## config.mk

```make
export PLATFORM = ihp-sg13g2
export DESIGN_NAME = control_sequencer
export DESIGN_NICKNAME = d
export VERILOG_FILES = /design/src/rtl/control_sequencer.sv
export SDC_FILE = /design/constraint.sdc
export NUM_CORES = 1
export LEC_CHECK = 0
export ABC_AREA = 0
export BUFFER_PORTS_ARGS = -buffer_cell sg13g2_buf_4
export CAP_MARGIN = 40
export CORE_ASPECT_RATIO = 0.8
export CORE_MARGIN = 20
export CORE_UTILIZATION = 46
export DETAILED_ROUTE_END_ITERATION = 10
export GPL_ROUTABILITY_DRIVEN = 0
export GPL_TIMING_DRIVEN = 1
export PLACE_DENSITY = 0.83
export SYNTH_ARGS = -nofsm -noshare
export SYNTH_HDL_FRONTEND = slang
export SYNTH_SLANG_ARGS = --single-unit
```

## constraint.sdc

```tcl
create_clock -name clk -period 1 [get_ports clk]
set_clock_uncertainty 0.2 [all_clocks]
set_input_delay 0 -clock clk [delete_from_list [all_inputs] [get_ports clk]]
set_output_delay 0 -clock clk [all_outputs]
set_load 0.05 [all_outputs]
```

## src/rtl/control_sequencer.sv

```systemverilog
// Instruction control sequencer: fetch/decode/execute FSM driven by an
// external timing count, producing one-hot timing and control strobes.
module control_sequencer (
  input  logic        clk,
  input  logic        reset,
  input  logic [2:0]  sc,
  input  logic [15:0] mem_data,
  output logic [7:0]  t,
  output logic        ar_ld_pc,
  output logic        mem_rd,
  output logic        ir_ld,
  output logic        pc_inc,
  output logic        ar_ld_ir,
  output logic        ar_ld_mem,
  output logic        exec_en,
  output logic        sc_clr,
  output logic [15:0] ir,
  output logic [7:0]  d,
  output logic        i_flag,
  output logic        halted,
  output logic        sync_err
);

  typedef enum logic [1:0] {
    FETCH,
    DECODE,
    EXEC,
    HALT
  } state_t;

  state_t      r_state;
  state_t      w_next;
  logic [15:0] r_ir;
  logic [7:0]  r_d;
  logic        r_i_flag;
  logic        r_sync_err;
  logic [2:0]  w_end;
  logic        w_desync;
  logic        w_hlt;

  assign ir       = r_ir;
  assign d        = r_d;
  assign i_flag   = r_i_flag;
  assign sync_err = r_sync_err;
  assign halted   = (r_state == HALT);
  assign w_hlt    = r_d[7] & r_ir[0] & (sc == 3'd3);

  always_ff @(posedge clk) begin
    if (reset) begin
      r_state    <= FETCH;
      r_ir       <= 16'h0000;
      r_d        <= 8'h00;
      r_i_flag   <= 1'b0;
      r_sync_err <= 1'b0;
    end else begin
      r_state    <= w_next;
      r_sync_err <= w_desync;
      if (ir_ld)
        r_ir <= mem_data;
      if (ar_ld_ir) begin
        r_d      <= 8'd1 << r_ir[14:12];
        r_i_flag <= r_ir[15];
      end
    end
  end

  // Last execute cycle of a memory-reference instruction
  always_comb begin
    w_end = 3'd5;
    unique case (1'b1)
      (r_d[3] | r_d[4]): w_end = 3'd4;
      r_d[6]:            w_end = 3'd6;
      default:           w_end = 3'd5;
    endcase
  end

  always_comb begin
    t         = 8'h00;
    ar_ld_pc  = 1'b0;
    mem_rd    = 1'b0;
    ir_ld     = 1'b0;
    pc_inc    = 1'b0;
    ar_ld_ir  = 1'b0;
    ar_ld_mem = 1'b0;
    exec_en   = 1'b0;
    sc_clr    = 1'b0;
    w_desync  = 1'b0;
    w_next    = r_state;
    if (!reset) begin
      if (r_state != HALT)
        t = 8'd1 << sc;
      unique case (r_state)
        FETCH: begin
          if (sc == 3'd0) begin
            ar_ld_pc = 1'b1;
          end else if (sc == 3'd1) begin
            mem_rd = 1'b1;
            ir_ld  = 1'b1;
            pc_inc = 1'b1;
            w_next = DECODE;
          end
        end
        DECODE: begin
          if (sc == 3'd0) begin
            w_desync = 1'b1;
            w_next   = FETCH;
          end else if (sc == 3'd2) begin
            ar_ld_ir = 1'b1;
            w_next   = EXEC;
          end
        end
        EXEC: begin
          if (sc == 3'd0) begin
            w_desync = 1'b1;
            w_next   = FETCH;
          end else if (sc == 3'd3) begin
            if (r_d[7]) begin
              exec_en = 1'b1;
              sc_clr  = 1'b1;
            end else if (r_i_flag) begin
              mem_rd    = 1'b1;
              ar_ld_mem = 1'b1;
            end
          end else if (!r_d[7] && sc >= 3'd4 && sc <= w_end) begin
            exec_en = 1'b1;
            sc_clr  = (sc == w_end);
          end
          // Count ran off the end without finishing: resynchronise
          if (sc == 3'd7 && !sc_clr) begin
            sc_clr   = 1'b1;
            w_desync = 1'b1;
          end
          if (sc_clr)
            w_next = w_hlt ? HALT : FETCH;
        end
        HALT: begin
          w_next = HALT;
        end
        default: w_next = FETCH;
      endcase
    end
  end

endmodule

```

==> metrics.md, run 1 <==
| Metric | Value |
|---|---|
| Outcome | aborted with a tool error |
| Exit stage | 5_1_grt |
| Err | [ERROR DPL-0038] Utilization greater than 100%, impossible to legalize |
| Ports | 64 |
| Most frequent cells after synthesis | 31 x nor2_1, 28 x dfrbpq_1, 21 x nand2_1, 21 x o21ai_1, 15 x nand2b_1 |
| Worst endpoint type | output port |
| Largest net degree at the start of global routing | 9 |
| Yosys top cell area share | 0.478 |
| Num rows | 17 |
| Cells taking the most area after synthesis | dfrbpq_1 48%, nor2_1 7.8%, o21ai_1 6.6% |
| Max Root-Sink Buffers | 2 |
| Mean area per synthesized cell | about 15 µm² |
| Synth warnings | 1 |
| Post-synthesis sequential area ratio | 0.478 |
| Mapped cell area | 2870 µm² |
| Synth Register Bits | 28 |
| Die H | 111 µm |
| Ys flop type | dfrbpq_1 |
| Yosys cell types | 28 |
| Starting Density | 0.508 |
| Worst-path endpoint after global-route repair_timing | mem_rd |
| Most frequent cell after synthesis | nor2_1 |
| H-Tree Depth | 2 |
| CTS Buf Count | 5 |
| Die Wd | between 100 and 150 µm |
| Synth area leader | dfrbpq_1 |
| CTS Root Cell | buf_4 |
| Post-DP HPWL | between 6 and 7 mm |
| Clock Sinks | 28 |
| I/O Buffers | 63 |
| Cells after Synth | around 190 |
[repair_timing]
| item | CTS |
|---|---|
| setup buffers | 14 |
| pin swaps | 21 |
| resized for setup | 43 |
| endpoints found under the hold margin | 21 |
| hold buffers | 19 |
| setup endpoints to repair | 43 |
[cells by family after synthesis]
kind of cell / after synthesis / synth area share
other: 1 / 0.00253
AOI/OAI and AO/OA: 38 / 0.126
DFF: 28 / 0.478
buffers and inverters: 22 / 0.0797
and+or+nand+nor: 94 / 0.288
muxes: 4 / 0.0253
[stage by stage]
step / setup slack, ns / cells / area [µm²] / hold slack [ns] / setup TNS (ns)
after floorplan: -0.0768 / 214 / 3270 / -0.111 / -1.48
after global placement: -0.0964 / 312 / 4370 / -0.0464 / -2.00
after detailed placement: -0.143 / 312 / 4370 / -0.0433 / -3.15
after CTS: -0.229 / 352 / 5180 / -0.0420 / -6.86
==> run 2, diff against run 1 <==
--- a/config.mk
+++ b/config.mk
@@ -8,13 +8,12 @@
 export ABC_AREA = 0
 export BUFFER_PORTS_ARGS = -buffer_cell sg13g2_buf_4
 export CAP_MARGIN = 40
-export CORE_ASPECT_RATIO = 0.8
 export CORE_MARGIN = 20
-export CORE_UTILIZATION = 46
+export CORE_UTILIZATION = 35
 export DETAILED_ROUTE_END_ITERATION = 10
 export GPL_ROUTABILITY_DRIVEN = 0
 export GPL_TIMING_DRIVEN = 1
-export PLACE_DENSITY = 0.83
+export PLACE_DENSITY_LB_ADDON = 0.15
 export SYNTH_ARGS = -nofsm -noshare
 export SYNTH_HDL_FRONTEND = slang
 export SYNTH_SLANG_ARGS = --single-unit
==> constraint.sdc (replaced) <==
create_clock -name clk -period 1.3 [get_ports clk]
set_clock_uncertainty 0.2 [all_clocks]
set_input_delay 0 -clock clk [delete_from_list [all_inputs] [get_ports clk]]
set_output_delay 0 -clock clk [all_outputs]
set_load 0.05 [all_outputs]
==> metrics.md, run 2 <==
| Metric | Value |
|---|---|
| Outcome | complete, but fails checks (was aborted with a tool error) |
| Failing checks | hold timing |
| All-Layer GR Usage | 0.0551 |
| CTS Root Cell | buf_4 (unchanged) |
| Core Region | 7850 µm² |
| Clock Latency Late Sink | 0.20 ns |
| Die Wd | 131 µm (was 128 µm) |
| Most frequent CP cell | buf_4 |
| Ports | 64 (unchanged) |
| Total power | 1.76 mW |
| Endpoints failing hold | 2 |
| CP required | 1.10 ns |
| Via count | approximately 1600 |
| First-pass GRT wire length | 10.4 mm |
| Area of the multi-input gates | 1290 µm² |
| Final wirelength | just under 7 mm |
| Synth Register Bits | 28 (unchanged) |
| Fill count | 450 |
| H-Tree Depth | 2 (unchanged) |
| I/O Buffers | 63 (unchanged) |
| CP Data Arrival Time | 1.05 ns |
| Slew HR | 0.907 |
| Leak Pwr | about 240 nW |
| Post-synthesis sequential area ratio | 0.478 (unchanged) |
| Ys flop type | dfrbpq_1 (unchanged) |
| Worst path buffer plus inverter count | 4 |
| Fin crit share | 0.965 |
| Max Root-Sink Buffers | 2 (unchanged) |
| Hold slack | -0.0546 ns |
| Starting Density | 0.365 (was 0.508) |
| Commonest cells after routing, fill and taps aside | 67 x buf_4, 29 x nor2_1, 28 x tiehi, 26 x dfrbpq_1, 23 x dlygate4sd3_1 |
| Final core utilization | 0.572 |
| Clock Sinks | 28 (unchanged) |
| Final WS setup | between 0.04 and 0.05 ns |
| Post-DP HPWL | 5.21 mm (was 6.01 mm) |
| Largest net degree at the start of global routing | 9 |
| GRT Residual Overflow | 0 |
| TNS Setup | 0 ns |
| Share of layout cells above drive strength 1 | 0.266 |
| Num rows | 23 (was 17) |
| Worst min path class | input pin to flop |
| VDD IR max | 3.16 mV |
| Initial antenna violation count | 0 |
| Crit Path Category | input pin to output port |
| CTS tree | done |
| Vias in the first global route | 1625 |
| Cells after Synth | 187 (unchanged) |
| FF/Latch Area | 1380 µm² |
| Crit start category | input pin |
| Nets@finish | 339 |
| CP max stage delay | 0.40 ns |
| Crit path capture type | output port |
| Max-fanout violation count | 0 |
| DR iter-0 viols | 47 |
| Routed Antenna Nets | 0 |
| Worst slack, placed | 0.0947 ns (was -0.143 ns) |
| Yosys top cell area share | 0.478 (unchanged) |
| CTS clk-pin slew, worst paths | 0.05 ns |
| Min Tclk post-route | 1.25 ns |
| Mean area per synthesized cell | 15.3 µm² (unchanged) |
| P per Cell Area | ~400 nW/µm² |
| Die H | 131 µm (was 111 µm) |
| Slowest library cell on the worst path | dlygate4sd3_1 |
| Worst-Margin Slew | 0.232 ns |
| CTS Buf Count | 5 (unchanged) |
| Most frequent cell after synthesis | nor2_1 (unchanged) |
| Yosys cell types | 28 (unchanged) |
| Synth warnings | 1 (unchanged) |
| Cell chain of the critical path | buf_4 -> dlygate4sd3_1 -> nor4_2 -> nand2b_2 -> buf_2 -> o21ai_1 -> buf_4 |
| Cts hold-fix bufs | 23 (was 19) |
| Drt first pass iters | 4 |
| P&R area growth vs syn | 56.5% |
| Max Slew Vio Count | 0 |
| Most frequent cells after synthesis | 31 x nor2_1, 28 x dfrbpq_1, 21 x nand2_1, 21 x o21ai_1, 15 x nand2b_1 (unchanged) |
| Antenna Cells | 0 |
| DRC | 0 |
| Most common cell after layout, fill and taps aside | buf_4 |
| Via-to-Cell Ratio | just over 5 |
| Cells taking the most area after synthesis | dfrbpq_1 48%, nor2_1 7.8%, o21ai_1 6.6% (unchanged) |
| Final setup vio count | 0 |
| Max Cap Viol | 0 |
| CP top delay family | buffers and inverters |
| Synth area leader | dfrbpq_1 (unchanged) |
| Mapped cell area | 2870 µm² (unchanged) |
| Well tap count | 0 |
| Maximum fanout along the worst path | 5 |
| Peak Freq | approximately 0.80 GHz |
| Die area | 17000 µm² |
| Average wire per standard cell | ~21 µm |
| Largest register FFs | 16 |
run 2: cell counts after synthesis:
Identical to the previous run, type by type.
run 2: report_power, final:
part / switching, mW / total (mW) / internal [mW]
sequential: 0.0116 / 1.20 / 1.19
clock: 0.172 / 0.315 / 0.142
combinational: 0.125 / 0.251 / 0.126
total: 0.309 / 1.76 / 1.46
run 2: area by class of cell:
class,count,share of cell area
timing repair buffer,109,0.331
sequential,28,0.307
multi-input combinational,136,0.287
clock buffer,5,0.0162
tie,28,0.0453
inverter,10,0.0138
run 2: final timing paths:
| path | from | endpoint | slack (ns) | depth (start not counted) |
|---|---|---|---|---|
| worst min register to register | ir[5] | ir[5] | 0.11 | 2 |
| worst min-delay path | sc[2] | ir[15] | -0.05 | 6 |
| worst max-delay path | reset | mem_rd | 0.05 | 7 |
| worst max register to register | r_state[0] | d[7] | 0.13 | 6 |
run 2: kinds of logic after synthesis:
group | Yosys count | share of synthesized area
other | 1 | 0.00253
and+or+nand+nor | 94 | 0.288
muxes | 4 | 0.0253
DFF | 28 | 0.478
AOI/OAI and AO/OA | 38 | 0.126
buffers and inverters | 22 | 0.0797
run 2: worst reg2reg max path, stage by stage, from the launching register on:
cell	delay, ns
dfrbpq_2	0.22
inv_1	0.05
buf_1	0.10
nor2_1	0.10
and2_1	0.14
nand4_1	0.14
a21oi_1	0.10
run 2: routing by layer:
metal / track usage / vias up / wire length (µm)
Metal5: 0 / - / 0
Metal3: 0.0861 / 18 / 3020
Metal4: 0 / 0 / 92
Metal2: 0.142 / 695 / 3640
Metal1: - / 879 / -
run 2: metrics by stage:
| step | area (µm²) | std cells |
|---|---|---|
| 2_1_floorplan | 3070 | 214 |
| 5_1_grt | 4490 | 316 |
| 3_3_place_gp | 3970 | 285 |
| 6_report | 4490 | 316 |
| 3_5_place_dp | 3970 | 285 |
| 4_1_cts | 4440 | 314 |
run 2: timing repair:
action,in CTS,in global routing
setup buffers,1,2
pin swaps,0,2
setup endpoints to repair,2,7
endpoints found under the hold margin,20,2
resized for setup,3,8
(Power assumes the default switching activity.)
==> run 3, diff against run 2 <==
--- a/config.mk
+++ b/config.mk
@@ -5,12 +5,13 @@
 export SDC_FILE = /design/constraint.sdc
 export NUM_CORES = 1
 export LEC_CHECK = 0
-export ABC_AREA = 0
+export ABC_AREA = 1
 export BUFFER_PORTS_ARGS = -buffer_cell sg13g2_buf_4
 export CAP_MARGIN = 40
-export CORE_MARGIN = 20
-export CORE_UTILIZATION = 35
+export CORE_AREA = 20 20 111 114
+export CTS_CLUSTER_DIAMETER = 100
 export DETAILED_ROUTE_END_ITERATION = 10
+export DIE_AREA = 0 0 131 134
 export GPL_ROUTABILITY_DRIVEN = 0
 export GPL_TIMING_DRIVEN = 1
 export PLACE_DENSITY_LB_ADDON = 0.15
==> metrics.md, run 3 <==
| Metric | Value |
|---|---|
| Outcome | complete, no violations (was complete, but fails checks) |
| Average wire per standard cell | 21.3 µm (was 21.4 µm) |
| Leak Pwr | 265 nW (was 241 nW) |
| Cells taking the most area after synthesis | dfrbpq_1 50%, nand3_1 7.9%, o21ai_1 6.9% (was dfrbpq_1 48%, nor2_1 7.8%, o21ai_1 6.6%) |
| Peak Freq | 0.779 GHz (was 0.797 GHz) |
| All-Layer GR Usage | 0.0537 (was 0.0551) |
| Yosys cell types | 22 (was 28) |
| CTS Root Cell | buf_4 (unchanged) |
| H-Tree Depth | 2 (unchanged) |
| Max Root-Sink Buffers | 2 (unchanged) |
| Most frequent cells after synthesis | 32 x inv_1, 28 x dfrbpq_1, 24 x nand3_1 (was 31 x nor2_1, 28 x dfrbpq_1, 21 x nand2_1, 21 x o21ai_1, 15 x nand2b_1) |
| Endpoints failing hold | 0 (was 2) |
| CTS clk-pin slew, worst paths | 0.05 ns (about the same) |
| Final WS setup | 0.0161 ns (was 0.0455 ns) |
| Die area | 17600 µm² (was 17000 µm²) |
| P&R area growth vs syn | 62.4% (was 56.5%) |
| Well tap count | 0 (unchanged) |
| GRT Residual Overflow | 0 (unchanged) |
| DRC | 0 (unchanged) |
| Int Pwr | 1.50 mW (was 1.46 mW) |
| Placed Cells | 287 (was 285) |
| I/O Buffers | 63 (unchanged) |
| Area of the multi-input gates | 1100 µm² (was 1290 µm²) |
| Num rows | 24 (was 23) |
| Maximum fanout along the worst path | 3 (was 5) |
| Core Region | 8230 µm² (was 7850 µm²) |
| Min Tclk post-route | 1.28 ns (was 1.25 ns) |
| FF/Latch Area | 1380 µm² (unchanged) |
| Die H | 134 µm (was 131 µm) |
| Worst path buffer plus inverter count | 1 (was 4) |
| Via-to-Cell Ratio | 5.00 (was 5.04) |
| Synth area leader | dfrbpq_1 (unchanged) |
| Nets@finish | 347 (was 339) |
| Largest net degree at the start of global routing | 9 (unchanged) |
| CP top delay family | simple AND/OR/NAND/NOR gates (was buffers and inverters) |
| Worst min path class | input pin to flop (unchanged) |
| First-pass GRT wire length | 10.4 mm (about the same) |
| Drt first pass iters | 4 (unchanged) |
| Commonest cells after routing, fill and taps aside | 67 x buf_4, 31 x inv_1, 28 x tiehi, 26 x dfrbpq_1, 24 x nand3_1 (was 67 x buf_4, 29 x nor2_1, 28 x tiehi, 26 x dfrbpq_1, 23 x dlygate4sd3_1) |
| Hold slack | 0.00760 ns (was -0.0546 ns) |
| Synth warnings | 1 (unchanged) |
| Clk pwr share | 0.170 (was 0.178) |
| Clock Sinks | 28 (unchanged) |
| Share of layout cells above drive strength 1 | 0.309 (was 0.266) |
| Vias in the first global route | 1633 (was 1625) |
| CTS tree | done (unchanged) |
| Ports | 64 (unchanged) |
| Mapped cell area | 2740 µm² (was 2870 µm²) |
| Fin crit share | 0.988 (was 0.965) |
| CTS Buf Count | 5 (unchanged) |
| Post-DP HPWL | 5.23 mm (was 5.21 mm) |
| Sequential Power Share | 0.648 (was 0.679) |
| VDD IR max | 3.89 mV (was 3.16 mV) |
| CP required | 1.10 ns (about the same) |
| DR iter-0 viols | 75 (was 47) |
| Yosys top cell area share | 0.500 (was 0.478) |
| Slowest library cell on the worst path | dfrbpq_1 (was dlygate4sd3_1) |
| Metal2 Routed Length | 3.81 mm (was 3.64 mm) |
| Final setup vio count | 0 (unchanged) |
| Switching share of power | 0.208 (was 0.175) |
| Logic pwr share | 0.181 (was 0.142) |
| Routed Antenna Nets | 0 (unchanged) |
| Max Cap Viol | 0 (unchanged) |
| Crit start category | flop (was input pin) |
| Worst-Margin Slew | 0.236 ns (was 0.232 ns) |
| Synth Register Bits | 28 (unchanged) |
| WL Metal4 | 41 µm (was 92 µm) |
| Initial antenna violation count | 0 (unchanged) |
| Largest register FFs | 16 (unchanged) |
| TNS Setup | 0 ns (unchanged) |
| Most common cell after layout, fill and taps aside | buf_4 (unchanged) |
| P per Cell Area | 427 nW/µm² (was 393 nW/µm²) |
| Final wirelength | 6.91 mm (was 6.75 mm) |
| Antenna Cells | 0 (unchanged) |
| Slew HR | 0.906 (was 0.907) |
| Finished Layout Cells | 324 (was 316) |
| Max-fanout violation count | 0 (unchanged) |
| CP max stage delay | 0.21 ns (was 0.40 ns) |
| Most frequent CP cell | nor2_2 (was buf_4) |
| Metal3 wire length | 3.04 mm (was 3.02 mm) |
| Most frequent cell after synthesis | inv_1 (was nor2_1) |
| Worst slack, placed | 0.0888 ns (was 0.0947 ns) |
| RSZ-0062 raised after global routing | true |
| Fill count | 497 (was 450) |
| Post-synthesis sequential area ratio | 0.500 (was 0.478) |
| Die Wd | 131 µm (about the same) |
| Starting Density | 0.333 (was 0.365) |
| Max Slew Vio Count | 0 (unchanged) |
| Mean area per synthesized cell | 14.3 µm² (was 15.3 µm²) |
| Crit Path Category | flop to output port (was input pin to output port) |
| Clock Latency Late Sink | 0.20 ns (about the same) |
| Via count | 1620 (was 1592) |
| Cell chain of the critical path | nor2_2 -> nand2_1 -> a21oi_1 -> nand2_2 -> nand2_2 -> nor2_2 -> nor2_2 -> buf_8 (was buf_4 -> dlygate4sd3_1 -> nor4_2 -> nand2b_2 -> buf_2 -> o21ai_1 -> buf_4) |
| Crit path capture type | output port (unchanged) |
| Ys flop type | dfrbpq_1 (unchanged) |
| CP Data Arrival Time | 1.08 ns (was 1.05 ns) |
| Sw power | 0.395 mW (was 0.309 mW) |
| Cells after Synth | 192 (was 187) |
[run 3: cell count changes after synthesis, sizes merged, moves of 4 or more]
cell	before	now
nand4	2	7
nand2b	17	1
mux2	4	0
nand3	2	24
inv	10	37
nor2	31	20
buf	12	8
nor3	3	10
nor4	8	0
[run 3: through the flow]
stage / total power, mW / area, µm² / utilization
finish: 1.90 / 4450 / 0.541
global route: 1.97 / 4450 / 0.541
CTS: 1.90 / 4320 / 0.525
detailed placement: 1.54 / 3880 / 0.472
global placement: 1.54 / 3880 / 0.472
floorplan: 1.42 / 2940 / -
[run 3: final timing paths]
| kind | start | end | slack [ns] | depth (start not counted) |
|---|---|---|---|---|
| max | d[3] | sc_clr | 0.02 | 8 |
| min | sc[1] | ir[9] | 0.008 | 5 |
| min reg2reg | ir[4] | ir[4] | 0.10 | 2 |
| max reg2reg | r_state[0] | d[2] | 0.08 | 7 |
[run 3: cell families (layout without fill, tap and decap cells)]
| logic type | after synthesis | in the layout | synth area share |
|---|---|---|---|
| AO/OA/AOI/OAI | 36 | 36 | 0.120 |
| buffers and inverters | 45 | 150 | 0.116 |
| flip-flops | 28 | 28 | 0.500 |
| other | 1 | 28 | 0.00265 |
| AND/OR/NAND/NOR | 82 | 82 | 0.261 |
[run 3: what timing repair did]
item | in CTS | in global routing
setup endpoints to repair | 3 | 16
gates resized for setup | 4 | 15
endpoints found under the hold margin | 28 | 0
pin swaps | 1 | 4
hold buffers | 21 | 0
setup buffers | 0 | 11
[run 3: layout make-up]
type                            count  area share
Timing Repair Buffer              108       0.332
Inverter                           37      0.0501
Tie cell                           28      0.0456
Clock buffer                        5      0.0163
Multi-Input combinational cell    118       0.247
Sequential cell                    28       0.309
[run 3: power by group through the flow]
stage | combinational [mW] | sequential [mW] | clock (mW)
after floorplan | 0.135 | 1.28 | 0
after global placement | 0.290 | 1.25 | 0
after CTS | 0.332 | 1.23 | 0.343
after global routing | 0.374 | 1.23 | 0.367
final | 0.344 | 1.23 | 0.324
after detailed placement | 0.291 | 1.25 | 0
[run 3: layer usage]
metal   share of wire  GRT usage  up-vias
Metal1              -          -      884
Metal2           0.55      0.138      718
Metal3           0.44     0.0845       16
Metal4         0.0059          0        2
Metal5         0.0025          0        -
[run 3: tightest hold or removal path, stage by stage]
cell and delay [ns]:
buf_4 0.10, nor3_1 0.08, nand2_2 0.06, buf_1 0.08, o21ai_1 0.05
==> run 4, diff against run 3 <==
==> constraint.sdc (replaced) <==
create_clock -name clk -period 1.38 [get_ports clk]
set_clock_uncertainty 0.2 [all_clocks]
set_input_delay 0 -clock clk [delete_from_list [all_inputs] [get_ports clk]]
set_output_delay 0 -clock clk [all_outputs]
set_load 0.05 [all_outputs]
==> metrics.md, run 4 (synthesis gave the netlist of run 3 again) <==
| Metric | Value |
|---|---|
| Max Cap Viol | 0 (unchanged) |
| Die area | 17600 µm² (unchanged) |
| Die H | 134 µm (unchanged) |
| Clock Sinks | 28 (unchanged) |
| VDD IR max | 4.64 mV (was 3.89 mV) |
| Leak Pwr | 268 nW (was 265 nW) |
| Worst slack, placed | 0.162 ns (was 0.0888 ns) |
| I/O Buffers | 63 (unchanged) |
| Crit path capture type | output port (unchanged) |
| First-pass GRT wire length | 10.5 mm (was 10.4 mm) |
| Slowest library cell on the worst path | dlygate4sd3_1 (was dfrbpq_1) |
| Clk pwr share | 0.167 (was 0.170) |
| Core Region | 8230 µm² (unchanged) |
| Slew HR | 0.917 (was 0.906) |
| Switching share of power | 0.203 (was 0.208) |
| CP Data Arrival Time | 1.10 ns (was 1.08 ns) |
| Placed Cells | 285 (was 287) |
| All-Layer GR Usage | 0.0535 (was 0.0537) |
| DRC | 0 (unchanged) |
| Peak Freq | about 0.77 GHz |
| H-Tree Depth | 2 (unchanged) |
| Worst min path class | input pin to output port (was input pin to flop) |
| P&R area growth vs syn | 59.4% (was 62.4%) |
| Sequential Power Share | 0.655 (was 0.648) |
| CP max stage delay | 0.40 ns (was 0.21 ns) |
| Num rows | 24 (unchanged) |
| Via count | 1546 (was 1620) |
| Max Root-Sink Buffers | 2 (unchanged) |
| Worst path buffer plus inverter count | 7 (was 1) |
| P per Cell Area | 405 nW/µm² (was 427 nW/µm²) |
| Vias in the first global route | 1669 (was 1633) |
| Min Tclk post-route | 1.30 ns |
| DR iter-0 viols | 68 (was 75) |
| Drt first pass iters | 4 (unchanged) |
| Hold slack | 0.0418 ns (was 0.00760 ns) |
| Ports | 64 (unchanged) |
| Outcome | complete, no violations (unchanged) |
| Post-DP HPWL | 5.19 mm (was 5.23 mm) |
| Via-to-Cell Ratio | 4.86 (was 5.00) |
| Crit Path Category | input pin to output port (was flop to output port) |
| Starting Density | 0.333 (unchanged) |
| Crit start category | input pin (was flop) |
| Int Pwr | 1.41 mW (was 1.50 mW) |
| Worst-Margin Slew | 0.208 ns (was 0.236 ns) |
| Most common cell after layout, fill and taps aside | buf_4 (unchanged) |
| RSZ-0062 raised after global routing | true (unchanged) |
| Fin crit share | 0.942 |
| CP top delay family | buffers and inverters (was simple AND/OR/NAND/NOR gates) |
| Total power | 1.77 mW (was 1.90 mW) |
| Final WS setup | 0.0797 ns (was 0.0161 ns) |
| Cell chain of the critical path | buf_4 -> inv_4 -> nor3_2 -> dlygate4sd3_1 -> inv_1 -> nor2_2 -> inv_4 -> buf_2 -> nor2_2 -> buf_8 (was nor2_2 -> nand2_1 -> a21oi_1 -> nand2_2 -> nand2_2 -> nor2_2 -> nor2_2 -> buf_8) |
| CTS Buf Count | 5 (unchanged) |
| Largest register FFs | 16 (unchanged) |
| Well tap count | 0 (unchanged) |
| Logic pwr share | 0.178 (was 0.181) |
| Endpoints failing hold | 0 (unchanged) |
| Largest net degree at the start of global routing | 9 (unchanged) |
| CTS tree | done (unchanged) |
| Clock Latency Late Sink | 0.20 ns (about the same) |
| CTS Root Cell | buf_4 (unchanged) |
| Routed Antenna Nets | 0 (unchanged) |
| Final setup vio count | 0 (unchanged) |
| Max Slew Vio Count | 0 (unchanged) |
| Finished Layout Cells | 318 (was 324) |
| Share of layout cells above drive strength 1 | 0.286 (was 0.309) |
| Die Wd | 131 µm (unchanged) |
| Nets@finish | 341 (was 347) |
| Max-fanout violation count | 0 (unchanged) |
| Maximum fanout along the worst path | 8 (was 3) |
| GRT Residual Overflow | 0 (unchanged) |
| Final wirelength | 6.50 mm (was 6.91 mm) |
| Initial antenna violation count | 0 (unchanged) |
| Commonest cells after routing, fill and taps aside | 65 x buf_4, 32 x inv_1, 28 x tiehi, 26 x dfrbpq_1, 24 x nand3_1 (was 67 x buf_4, 31 x inv_1, 28 x tiehi, 26 x dfrbpq_1, 24 x nand3_1) |
| CP required | 1.18 ns (was 1.10 ns) |
| Antenna Cells | 0 (unchanged) |
| Average wire per standard cell | 20.5 µm (was 21.3 µm) |
| Sw power | 0.359 mW (was 0.395 mW) |
==> run 4: power by group through the flow <==
stage          clock [mW]  sequential (mW)  combinational [mW]
6_report            0.296             1.16               0.316
5_1_grt             0.342             1.16               0.345
4_1_cts             0.308             1.16               0.307
3_5_place_dp            0             1.17               0.269
3_3_place_gp            0             1.17               0.269
2_1_floorplan           0             1.21               0.127
==> run 4: path summary, 6_finish.rpt <==
kind / from / endpoint / slack [ns] / depth (start not counted)
worst min register to register: ir[7] / ir[7] / 0.10 / 2
worst min-delay path: sc[0] / t[4] / 0.04 / 3
worst max-delay path: sc[1] / ar_ld_ir / 0.08 / 10
worst max register to register: r_state[1] / ir[5] / 0.16 / 6
==> run 4: worst min-delay path, cell delays in order <==
cell and delay, ns:
buf_4 0.09, nor3_1 0.05, buf_4 0.10
==> run 4: area by class of cell <==
type,count,area (µm²)
Timing Repair Buffer,102,1420
Sequential cell,28,1380
Inverter,37,221
Tie cell,28,203
Multi-Input combinational cell,118,1080
Fill cell,505,3860
Clock buffer,5,72.6
==> run 4: routing by layer <==
| layer | vias to the layer above | routed length, µm | GRT usage |
|---|---|---|---|
| Metal1 | 872 | - | - |
| Metal5 | - | 0 | 0 |
| Metal3 | 11 | 2960 | 0.0843 |
| Metal4 | 0 | 48 | 0 |
| Metal2 | 663 | 3500 | 0.137 |
==> run 4: what timing repair did <==
item	4_1_cts	5_1_grt
pin swaps	1	1
gates cloned	0	0
setup buffers	1	6
hold buffers	21	0
setup endpoints to repair	1	8
hold endpoints to repair	24	0
gates resized for setup	0	12
==> run 4: metrics by stage <==
stage	TNS (ns)	util	instance area, µm²
after floorplan	0	-	2940
after detailed placement	0	0.468	3850
after global routing	-0.0123	0.531	4370
after global placement	0	0.468	3850
final	0	0.531	4370
after CTS	0	0.519	4270
